--- config.mk ---
export PLATFORM = ihp-sg13g2
export DESIGN_NAME = hamming_secded_enc_stream_flat
export DESIGN_NICKNAME = d
export VERILOG_FILES = /design/src/rtl/hamming_pkg.sv /design/src/rtl/hamming_secded_enc_stream_if.sv /design/src/rtl/hamming_enc_core.sv /design/src/rtl/hamming_secded_enc_stream.sv /design/src/flat_wrapper.sv
export SDC_FILE = /design/constraint.sdc
export NUM_CORES = 1
export LEC_CHECK = 0
export ABC_AREA = 1
export BUFFER_PORTS_ARGS = -buffer_cell sg13g2_buf_2
export CORE_AREA = 18 18 99 102
export CTS_BUF_LIST = sg13g2_buf_8
export DETAILED_ROUTE_END_ITERATION = 12
export DIE_AREA = 0 0 117 120
export PLACE_DENSITY = 0.92
export SLEW_MARGIN = 30
export SYNTH_ARGS = -nofsm -noshare
export SYNTH_HDL_FRONTEND = slang
export SYNTH_SLANG_ARGS = --single-unit
--- constraint.sdc ---
create_clock -name clk -period 2.25 [get_ports clk]
set_input_delay 0.45 -clock clk [delete_from_list [all_inputs] [get_ports clk]]
set_output_delay 0.45 -clock clk [all_outputs]
set_load 0.01 [all_outputs]
--- src/rtl/hamming_pkg.sv ---
`default_nettype none
// ==========================================================================
// hamming_pkg: widths, bit positions, injection codes and SECDED encode
// Rev 1.0
// ==========================================================================
package hamming_pkg;

  localparam int c_DATA_W = 7;
  localparam int c_CODE_W = 12;

  localparam int c_POS_D1 = 3;
  localparam int c_POS_D2 = 5;
  localparam int c_POS_D3 = 6;
  localparam int c_POS_D4 = 7;
  localparam int c_POS_D5 = 9;
  localparam int c_POS_D6 = 10;
  localparam int c_POS_D7 = 11;

  localparam logic [1:0] c_INJ_NONE   = 2'd0;
  localparam logic [1:0] c_INJ_SINGLE = 2'd1;
  localparam logic [1:0] c_INJ_DOUBLE = 2'd2;
  localparam logic [1:0] c_INJ_RSVD   = 2'd3;

  typedef enum logic [1:0] {
    OCC_EMPTY = 2'd0,
    OCC_ONE   = 2'd1,
    OCC_FULL  = 2'd2
  } occ_state_t;

  function automatic logic [c_CODE_W:1] hamming_encode(input logic [c_DATA_W:1] d);
    logic [c_CODE_W:1] c;
    c           = '0;
    c[c_POS_D1] = d[1];
    c[c_POS_D2] = d[2];
    c[c_POS_D3] = d[3];
    c[c_POS_D4] = d[4];
    c[c_POS_D5] = d[5];
    c[c_POS_D6] = d[6];
    c[c_POS_D7] = d[7];
    c[1]        = c[3] ^ c[5] ^ c[7] ^ c[9] ^ c[11];
    c[2]        = c[3] ^ c[6] ^ c[7] ^ c[10] ^ c[11];
    c[4]        = c[5] ^ c[6] ^ c[7];
    c[8]        = c[9] ^ c[10] ^ c[11];
    // Overall parity makes the full 12-bit word even.
    c[12]       = ^c[11:1];
    return c;
  endfunction

endpackage
`default_nettype wire

--- src/rtl/hamming_secded_enc_stream_if.sv ---
`default_nettype none
// ==========================================================================
// hamming_secded_enc_stream_if: input/output stream bundle of the encoder
// Rev 1.0 -- inj_mode/inj_pos present only with HAMMING_ERR_INJ_EN
// ==========================================================================
interface hamming_secded_enc_stream_if #(
  parameter int CNT_W = 16
);
  import hamming_pkg::*;

  logic                s_valid;
  logic                s_ready;
  logic [c_DATA_W:1]   s_data;
  logic                m_valid;
  logic                m_ready;
  logic [c_CODE_W:1]   m_code;
  logic [CNT_W-1:0]    word_cnt;
`ifdef HAMMING_ERR_INJ_EN
  logic [1:0]          inj_mode;
  logic [3:0]          inj_pos;

  modport master (
    output s_valid, s_data, m_ready, inj_mode, inj_pos,
    input  s_ready, m_valid, m_code, word_cnt
  );
  modport slave (
    input  s_valid, s_data, m_ready, inj_mode, inj_pos,
    output s_ready, m_valid, m_code, word_cnt
  );
`else
  modport master (
    output s_valid, s_data, m_ready,
    input  s_ready, m_valid, m_code, word_cnt
  );
  modport slave (
    input  s_valid, s_data, m_ready,
    output s_ready, m_valid, m_code, word_cnt
  );
`endif

endinterface
`default_nettype wire

--- src/rtl/hamming_enc_core.sv ---
`default_nettype none
// ==========================================================================
// hamming_enc_core: combinational SECDED(12,7) encode with optional
// error injection (HAMMING_ERR_INJ_EN). Rev 1.0
// ==========================================================================
module hamming_enc_core
  import hamming_pkg::*;
(
  input  logic [c_DATA_W:1] i_data,
`ifdef HAMMING_ERR_INJ_EN
  input  logic [1:0]        i_inj_mode,
  input  logic [3:0]        i_inj_pos,
`endif
  output logic [c_CODE_W:1] o_code
);

  logic [c_CODE_W:1] w_clean;
  logic [c_CODE_W:1] w_flip;

  assign w_clean = hamming_encode(i_data);

`ifdef HAMMING_ERR_INJ_EN
  logic [c_CODE_W:1] w_pos_hot;

  // Positions outside 1..12 decode to an all-zero mask, so they flip nothing.
  always_comb begin
    w_pos_hot = '0;
    for (int i = 1; i <= c_CODE_W; i++) begin
      if (i_inj_pos == 4'(i)) w_pos_hot[i] = 1'b1;
    end
  end

  always_comb begin
    w_flip = '0;
    case (i_inj_mode)
      c_INJ_SINGLE: w_flip = w_pos_hot;
      c_INJ_DOUBLE: w_flip = (|w_pos_hot) ? (w_pos_hot | {1'b1, 11'b0}) : '0;
      c_INJ_NONE,
      c_INJ_RSVD:   w_flip = '0;
    endcase
  end
`else
  assign w_flip = '0;
`endif

  assign o_code = w_clean ^ w_flip;

endmodule
`default_nettype wire

--- src/rtl/hamming_secded_enc_stream.sv ---
`default_nettype none
// ==========================================================================
// hamming_secded_enc_stream: streaming SECDED encoder, 2-entry output buffer
// Rev 1.0 -- optional error injection via HAMMING_ERR_INJ_EN
// ==========================================================================
module hamming_secded_enc_stream
  import hamming_pkg::*;
#(
  parameter int CNT_W = 16
)
(
  input  logic                        clk,
  input  logic                        rst,
  hamming_secded_enc_stream_if.slave  bus
);

  occ_state_t        r_state;
  logic [c_CODE_W:1] r_head;
  logic [c_CODE_W:1] r_tail;
  logic              r_m_valid;
  logic [CNT_W-1:0]  r_word_cnt;

  logic [c_CODE_W:1] w_enc;
  logic              w_s_ready;
  logic              w_push;
  logic              w_pop;

  hamming_enc_core u_core (
    .i_data     (bus.s_data),
`ifdef HAMMING_ERR_INJ_EN
    .i_inj_mode (bus.inj_mode),
    .i_inj_pos  (bus.inj_pos),
`endif
    .o_code     (w_enc)
  );

  // Ready depends on occupancy only; rst gating keeps it low while in reset.
  assign w_s_ready = !rst && (r_state != OCC_FULL);
  assign w_push    = bus.s_valid && w_s_ready;
  assign w_pop     = r_m_valid && bus.m_ready;

  always_ff @(posedge clk) begin
    if (rst) begin
      r_state    <= OCC_EMPTY;
      r_head     <= '0;
      r_tail     <= '0;
      r_m_valid  <= 1'b0;
      r_word_cnt <= '0;
    end else begin
      if (w_push) r_word_cnt <= r_word_cnt + CNT_W'(1);
      case (r_state)
        OCC_EMPTY: begin
          if (w_push) begin
            r_head    <= w_enc;
            r_m_valid <= 1'b1;
            r_state   <= OCC_ONE;
          end
        end
        OCC_ONE: begin
          if (w_push && w_pop) begin
            r_head <= w_enc;
          end else if (w_push) begin
            r_tail  <= w_enc;
            r_state <= OCC_FULL;
          end else if (w_pop) begin
            r_m_valid <= 1'b0;
            r_state   <= OCC_EMPTY;
          end
        end
        OCC_FULL: begin
          if (w_pop) begin
            r_head  <= r_tail;
            r_state <= OCC_ONE;
          end
        end
        default: begin
          r_m_valid <= 1'b0;
          r_state   <= OCC_EMPTY;
        end
      endcase
    end
  end

  assign bus.s_ready  = w_s_ready;
  assign bus.m_valid  = r_m_valid;
  assign bus.m_code   = r_head;
  assign bus.word_cnt = r_word_cnt;

endmodule
`default_nettype wire

--- src/flat_wrapper.sv ---
// flat-port wrapper written by rule: the top's interface ports become plain ports
module hamming_secded_enc_stream_flat import hamming_pkg::*;
#(
  parameter int CNT_W = 16
)
  (clk, rst, bus_s_valid, bus_s_data, bus_m_ready, bus_s_ready, bus_m_valid, bus_m_code, bus_word_cnt);
  hamming_secded_enc_stream_if #(.CNT_W(CNT_W)) bus_i ();
  input  logic clk;
  input  logic rst;
  input wire logic [$bits(bus_i.s_valid)-1:0] bus_s_valid;
  input wire logic [$bits(bus_i.s_data)-1:0] bus_s_data;
  input wire logic [$bits(bus_i.m_ready)-1:0] bus_m_ready;
  output wire logic [$bits(bus_i.s_ready)-1:0] bus_s_ready;
  output wire logic [$bits(bus_i.m_valid)-1:0] bus_m_valid;
  output wire logic [$bits(bus_i.m_code)-1:0] bus_m_code;
  output wire logic [$bits(bus_i.word_cnt)-1:0] bus_word_cnt;
  assign bus_i.s_valid = bus_s_valid;
  assign bus_i.s_data = bus_s_data;
  assign bus_i.m_ready = bus_m_ready;
  assign bus_s_ready = bus_i.s_ready;
  assign bus_m_valid = bus_i.m_valid;
  assign bus_m_code = bus_i.m_code;
  assign bus_word_cnt = bus_i.word_cnt;
  hamming_secded_enc_stream #(.CNT_W(CNT_W)) u_core (.clk(clk), .rst(rst), .bus(bus_i));
endmodule
; ---- After elaboration in Yosys (flattened, before gate mapping)
; Cells that the tools add are included.
[totals]
regBits = 43
input_bits = 11
output_inout_bits = 30
elab_cells = 57
[op_classes]
n_addsub = 1
eq_ne = 10
muxes = 15
n_bitwise = 14
n_reduce_logical = 12
[op_table]
columns = cell, n
row1 = $mux W12, 3
row2 = $pmux W12 S3, 1
row3 = $add A16 B1 Y16 const B, 1
row4 = $xor A1 B1 Y1, 12
row5 = $reduce_xor A11 Y1, 1
row6 = $mux W2, 5
row7 = $ne A2 B1 Y1 const B, 4
row8 = $reduce_and A4 Y1, 2
row9 = $ne A2 B2 Y1 const B, 3
row10 = $pmux W2 S3, 1
row11 = $reduce_and A5 Y1, 1
row12 = $logic_and A1 B1 Y1, 4
row13 = $mux W1, 4
row14 = $ne A3 B1 Y1 const B, 1
row15 = $pmux W1 S3, 1
row16 = $reduce_and A3 Y1, 1
row17 = $reduce_bool A3 Y1, 1
row18 = $eq A2 B1 Y1 const B, 1
row19 = $eq A2 B2 Y1 const B, 1
row20 = $logic_not A2 Y1, 1
row21 = $not A1 Y1, 2
row22 = $logic_not A1 Y1, 1

; ---- Logic depth before layout (Yosys ltp)
; Gate-level depths: netlist of the first run.
[logic_depth]
depth_word = 7
depth_mapped = 12
ltp_nobuf = 11

; ---- By module
; Synthesis of the first run repeated with hierarchy kept, for this count alone.
[hier_totals]
hier_cells = 256
area_unflattened_um2 = 3890.1
[modules_own_cells]
columns = mod, n_inst, cells_per_inst, area_each_um2, seq_area_each_um2
row1 = hamming_secded_enc_stream, 1, 228, 3625.2, 2106.5
row2 = hamming_enc_core, 1, 28, 264.9, 0.0

; ---- Worst setup path before layout of the first run
; OpenSTA, ideal clock, no wires.
[synth_timing]
path_type = input -> register
from = in bus_s_valid
to = reg u_core.r_word_cnt[14], in the netlist u_core.bus.word_cnt[14]
setup_ps = 118
arrival_ps = 1451
t_required_ps = 2132
setup_slack_ps = 681
stages = 9
n_path_buf = 0
cell_sequence = inv_1 -> nor3_2 -> nand4_1 -> nor3_2 -> nand4_1 -> nor3_2 -> and2_1 -> nor2_1 -> nor2_2
[synth_via]
elab_chain_len = 1
[synth_rtl]
columns = item, line
row1 = from (decl), flat_wrapper.sv:10  ; input wire logic [$bits(bus_i.s_valid)-1:0] bus_s_valid;
row2 = $logic_and A1 B1 Y1, hamming_secded_enc_stream.sv:39  ; assign w_push = bus.s_valid && w_s_ready;
row3 = to (signal assigned), hamming_secded_enc_stream.sv:50  ; if (w_push) r_word_cnt <= r_word_cnt + CNT_W'(1);
row4 = to (decl), hamming_secded_enc_stream.sv:21  ; logic [CNT_W-1:0] r_word_cnt;
; No other way between the ends.
; A chain may end at the register's enable or synchronous reset.

; ---- Worst setup path after layout of the first run
[layout_timing]
from = in bus_s_valid
to = reg u_core.r_word_cnt[15], in the netlist u_core.bus.word_cnt[15]
; Same word-level chain as after synthesis.

==> impl_metrics.json, run 1 <==
{
  "clk_pin_slew_ps": 30,
  "netlist_area_sq_um": 3790,
  "cts_made_buffers": 9,
  "finalSetupViolCount": 0,
  "drt-total-wl_mm": 6.38,
  "grt_pass1_wl_mm": 10.8,
  "metal4_usage": 0,
  "antenna_found_initial": 0,
  "crit_fanout": 5,
  "ant_nets": 0,
  "r2r_end": "u_core.bus.word_cnt[15]",
  "cts_tree": "built",
  "wl_per_cell_um": 18.6,
  "die_h_um": 120,
  "r2r_cells": 9,
  "yosysWarnings": 1,
  "htreeDepth": 3,
  "status": "finished, final reports clean",
  "fin_nets": 350,
  "rrSetupSlack_ps": 630,
  "drcViolationCount": 0,
  "fin_ws_ps": 559,
  "io_buffer_count": 40,
  "maxSlewViolCount": 0,
  "syn-instance-count": 241,
  "start_kind": "input port",
  "layout_common_cells": "dfrbpq_1 (43), tiehi (43), buf_2 (40)",
  "cp.required_ps": 2300,
  "drv_fanout": 0,
  "ys_seq_area_frac": 0.556,
  "worstMarginPinSlew_ps": 236,
  "pin_count": 41,
  "crit_type": "input port to flop",
  "vias_per_cell": 5.32,
  "p_leak_nw": 130,
  "hold_buffers": 0,
  "metal2_usage": 0.174,
  "postCtsSetupRepairBufs": 0,
  "pre_cts_slack_ps": 460,
  "ctsResizeCount": 0,
  "grt_max_degree": 9,
  "place_congestion": 0.491,
  "placementRows": 21,
  "dr.first_iter.drc_count": 87,
  "worstSkewPairLatency_ps": 170,
  "worstSetupStartpoint": "bus_s_valid",
  "root_buffer": "buf_8",
  "grt.overflow.total": 0,
  "fin_crit_sh": 0.751,
  "synth_cell_type_count": 23,
  "slew-limit-headroom": 0.906,
  "fmax_ghz": 0.591,
  "finalHoldViolCount": 0,
  "skew_ps": 2.91,
  "die_area_sq_um": 14000,
  "maxCapViolations": 0,
  "via_count": 1818,
  "grt_usage": 0.0686,
  "cts_buffer_depth": 2,
  "coreArea_sq_um": 6400,
  "setup-tns-final_ps": 0,
  "cp.arrival_ps": 1740,
  "fin_area_sq_um": 4730,
  "grt_pass1_vias": 1827,
  "end_kind": "flop",
  "area_growth_syn_to_layout_pct": 24.9,
  "first_pass_iters": 4,
  "vdd_drop_max_uv": 6510,
  "top_usage_layer": "Metal2",
  "synth_seq_cells": 43,
  "period_minus_slack_ps": 1690,
  "fp.dieW_um": 117,
  "dp_hpwl_mm": 5.11,
  "initial_core_util": 0.592,
  "clock-sinks": 43,
  "critical_path.endpoint": "u_core.bus.word_cnt[15]",
  "syn_area_per_cell_sq_um": 15.7,
  "n_antenna_cell": 0,
  "power.total_mw": 1.70,
  "power_density_nw_per_um2": 360,
  "hold_depth": 2,
  "hold_path.class": "flop to flop",
  "rsz0062_at_grt": "false",
  "drive_gt1_frac": 0.173,
  "regToRegStartpoint": "u_core.bus.word_cnt[1]",
  "use_metal3": 0.110,
  "taps": 0,
  "placed_cell_area_sq_um": 4490
}
cell families (layout without fill, tap and decap cells):
| logic type | Yosys count | count (layout) | synth area share |
|---|---|---|---|
| flops | 43 | 43 | 0.556 |
| xor+xnor | 11 | 11 | 0.0422 |
| buf+inv | 43 | 102 | 0.0676 |
| compound gates | 65 | 65 | 0.158 |
| other cells | 1 | 43 | 0.00192 |
| simple gates | 78 | 78 | 0.174 |
stage by stage:
stage | util | cells | hold slack, ps
global placement | 0.701 | 328 | 285
CTS | 0.739 | 342 | 292
finish | 0.739 | 342 | 287
floorplan | - | 283 | 267
detailed placement | 0.701 | 328 | 284
global route | 0.739 | 342 | 307
layout make-up:
class	count	area, sq um
timing repair buffer	54	464
fill	300	1670
tie	43	312
inverter	34	189
clock buffer	9	212
clock inverter	5	27.2
multi-input combinational	154	1420
sequential	43	2110
per-layer routing:
layer   vias up  wire (um)
Metal1      981          -
Metal2      782       3310
Metal3       53       2860
Metal4        2        198
Metal5        -          7
worst max-delay path, cell delays in order:
cell      delay (ps)
buf_2             50
inv_1             30
nor3_2           150
nand4_1          250
nor3_2           180
nand4_1          210
nor3_2           190
nand2_2           90
nand2b_1          50
nor2b_1           90
flip-flops by register name (all words and copies together) (netlist names):
register	count
u_core.bus.m_code	12
u_core.bus.m_valid	1
u_core.bus.word_cnt	16
u_core.r_state	2
u_core.r_tail	12
cells in the mapped netlist:
library cell	n	area share
inv_1	32	0.046
o21ai_1	27	0.065
nand2_1	13	0.025
nand3_1	1	0.0024
a21oi_1	36	0.086
nor2b_1	2	0.0048
xor2_1	1	0.0038
xnor2_1	10	0.038
a22oi_1	1	0.0029
nand2_2	3	0.0086
nor3_1	17	0.041
buf_1	8	0.015
and2_1	1	0.0024
inv_2	2	0.0038
nor2_2	2	0.0057
nand4_1	2	0.0057
nor2_1	32	0.061
a221oi_1	1	0.0038
nand2b_1	2	0.0048
buf_2	1	0.0024
tiehi	1	0.0019
dfrbpq_1	43	0.56
nor3_2	3	0.013
where the power goes:
| group | switching [mW] | total [mW] | internal [mW] |
|---|---|---|---|
| logic | 0.0787 | 0.128 | 0.0494 |
| clock network | 0.192 | 0.492 | 0.300 |
| registers | 0.0111 | 1.08 | 1.07 |
| total | 0.282 | 1.70 | 1.42 |
worst min-delay path by stage:
stage	from	endpoint	slack, ps
after global placement	u_core.r_tail[1]	u_core.r_tail[1]	280
final	u_core.bus.m_code[4]	u_core.bus.m_code[4]	290
after CTS	u_core.bus.m_code[4]	u_core.bus.m_code[4]	290
after floorplan	u_core.r_tail[1]	u_core.r_tail[1]	270
after global routing	u_core.r_tail[1]	u_core.r_tail[1]	310
after detailed placement	u_core.bus.m_code[4]	u_core.bus.m_code[4]	280
Note: power is estimated with default switching activity, not from simulation.
==> run 2: changes to the inputs <==
--- a/config.mk
+++ b/config.mk
@@ -7,11 +7,11 @@
 export LEC_CHECK = 0
 export ABC_AREA = 1
 export BUFFER_PORTS_ARGS = -buffer_cell sg13g2_buf_2
-export CORE_AREA = 18 18 99 102
+export CORE_AREA = 18 18 106 109
 export CTS_BUF_LIST = sg13g2_buf_8
 export DETAILED_ROUTE_END_ITERATION = 12
-export DIE_AREA = 0 0 117 120
-export PLACE_DENSITY = 0.92
+export DIE_AREA = 0 0 124 127
+export PLACE_DENSITY = 0.84
 export SLEW_MARGIN = 30
 export SYNTH_ARGS = -nofsm -noshare
 export SYNTH_HDL_FRONTEND = slang
==> constraint.sdc (replaced) <==
create_clock -name clk -period 1.4 [get_ports clk]
set_input_delay 0.28 -clock clk [delete_from_list [all_inputs] [get_ports clk]]
set_output_delay 0.28 -clock clk [all_outputs]
set_load 0.01 [all_outputs]
==> run 2 against run 1 <==
Setup slack lost 530 ps. Sequential share of layout area down 1.8 points. Global-route usage shrank 0.75 points. Largest cell class unchanged.
==> impl_metrics.json, run 2 (same netlist as run 1, synthesis figures left out) <==
{
  "ant_nets": 0,
  "skew_ps": 2.27,
  "r2r_cells": 11,
  "layout_common_cells": "tiehi (43), buf_2 (41), dfrbpq_1 (39)",
  "hold_path.class": "input port to flop",
  "die_h_um": 127,
  "grt.overflow.total": 0,
  "wl_per_cell_um": 18.5,
  "cts_tree": "built",
  "grt_max_degree": 9,
  "final_common_cell": "tiehi",
  "grt_pass1_vias": 1810,
  "fin_ws_ps": 28.8,
  "p_comb_frac": 0.080,
  "regToRegStartpoint": "u_core.r_state[1]",
  "finalHoldViolCount": 0,
  "largest_reg_flops": 16,
  "pre_cts_slack_ps": -81.8,
  "p_leak_nw": 193,
  "n_antenna_cell": 0,
  "cp.arrival_ps": 1430,
  "io_buffer_count": 40,
  "initial_core_util": 0.499,
  "seqCellArea_sq_um": 2110,
  "routed-wl-metal4_um": 122,
  "drt-total-wl_mm": 6.64,
  "fin_crit_sh": 0.979,
  "dp_hpwl_mm": 5.26,
  "crit_type": "flop to flop",
  "hp-start": "bus_m_ready",
  "routed-wl-metal3_mm": 2.98,
  "fmax_ghz": 0.729,
  "die_area_sq_um": 15700,
  "cts_buffer_depth": 2,
  "area_growth_syn_to_layout_pct": 30.4,
  "r2r_end": "u_core.bus.word_cnt[15]",
  "antenna_found_initial": 0,
  "coreArea_sq_um": 7600,
  "worstMarginPinSlew_ps": 172,
  "clk_pin_slew_ps": 30,
  "rsz0062_at_grt": "true",
  "taps": 0,
  "pin_count": 41,
  "power_density_nw_per_um2": 558,
  "hold_buffers": 0,
  "drcViolationCount": 0,
  "switching_share": 0.166,
  "clockPowerShare": 0.288,
  "slew-limit-headroom": 0.931,
  "clock-sinks": 43,
  "vdd_drop_max_uv": 5880,
  "vias_per_cell": 5.00,
  "wl_metal2_mm": 3.54,
  "finalSetupViolCount": 0,
  "placed_cell_area_sq_um": 4620,
  "fp.dieW_um": 124,
  "grt_usage": 0.0610,
  "drive_gt1_frac": 0.201,
  "maxCapViolations": 0,
  "dr.first_iter.drc_count": 68,
  "fin_area_sq_um": 4940,
  "start_kind": "flop",
  "hold_depth": 2,
  "crit_fanout": 5,
  "status": "finished, final reports clean",
  "place_congestion": 0.521,
  "multi_input_area_sq_um": 1440,
  "htreeDepth": 3,
  "fillCellCount": 388,
  "setup-tns-final_ps": 0,
  "worstSkewPairLatency_ps": 170,
  "grt_pass1_wl_mm": 10.8,
  "cp.required_ps": 1450,
  "drv_fanout": 0,
  "rrSetupSlack_ps": 30,
  "maxSlewViolCount": 0,
  "first_pass_iters": 4,
  "end_kind": "flop",
  "p_int_mw": 2.30,
  "cts_made_buffers": 9,
  "via_count": 1794,
  "root_buffer": "buf_8",
  "whs_endpoint": "u_core.r_state[1]",
  "fin_nets": 367,
  "period_minus_slack_ps": 1370,
  "placementRows": 23,
  "share_seq_of_total_power": 0.632,
  "p_switching_mw": 0.456
}
==> run 2: worst max-delay path by stage <==
stage               depth (start not counted)              start                       to  slack (ps)
detailed placement                         10        bus_s_valid  u_core.bus.word_cnt[14]         -80
CTS                                         9  u_core.r_state[0]  u_core.bus.word_cnt[14]        0.04
global placement                           10        bus_s_valid  u_core.bus.word_cnt[14]          30
global route                               11  u_core.r_state[1]  u_core.bus.word_cnt[15]        -100
floorplan                                   9        bus_s_valid  u_core.bus.word_cnt[14]         0.7
finish                                     11  u_core.r_state[1]  u_core.bus.word_cnt[15]          30
==> run 2: area by class of cell <==
type	instances	share of cell area
clock buffers	9	0.0430
clock inverters	5	0.00551
inverters	34	0.0382
multi-input cells	154	0.291
flip-flops and latches	43	0.428
tie cells	43	0.0632
repair buffers	71	0.131
==> run 2: worst max-delay path, stage by stage (launching register included) <==
cell	delay [ps]
dfrbpq_2	190
inv_2	40
nor2_2	50
nor3_2	80
nand4_1	180
nor3_2	130
nand4_1	160
nor3_2	170
buf_1	120
nand3_1	70
nand2_1	40
nor2b_1	30
==> run 2: timing repair <==
action                                  in CTS  in global routing
hold endpoints to repair                     0                  0
endpoints found under the setup margin       3                  9
resized for setup                            3                  5
setup buffers                                4                  6
pin swaps                                    2                  4
==> run 2: power by group through the flow <==
stage	logic, mW	registers (mW)	clock network (mW)
floorplan	0.128	1.76	0
global placement	0.213	1.75	0
detailed placement	0.218	1.75	0
CTS	0.220	1.74	0.817
global route	0.248	1.74	0.861
finish	0.221	1.74	0.794
==> run 2: stage by stage <==
stage                     total power [mW]  hold WS (ps)  utilization  cells
after CTS                             2.78           269        0.645    356
after global placement                1.97           279        0.608    338
after detailed placement              1.97           283        0.608    338
final                                 2.75           280        0.650    359
after global routing                  2.85           268        0.650    359
after floorplan                       1.89           267            -    283
==> run 2: per-layer routing <==
| layer | global-route usage | vias up | share of wire |
|---|---|---|---|
| Metal1 | - | 1009 | - |
| Metal3 | 0.0968 | 24 | 0.45 |
| Metal5 | 0 | - | 0 |
| Metal2 | 0.155 | 761 | 0.53 |
| Metal4 | 0 | 0 | 0.018 |
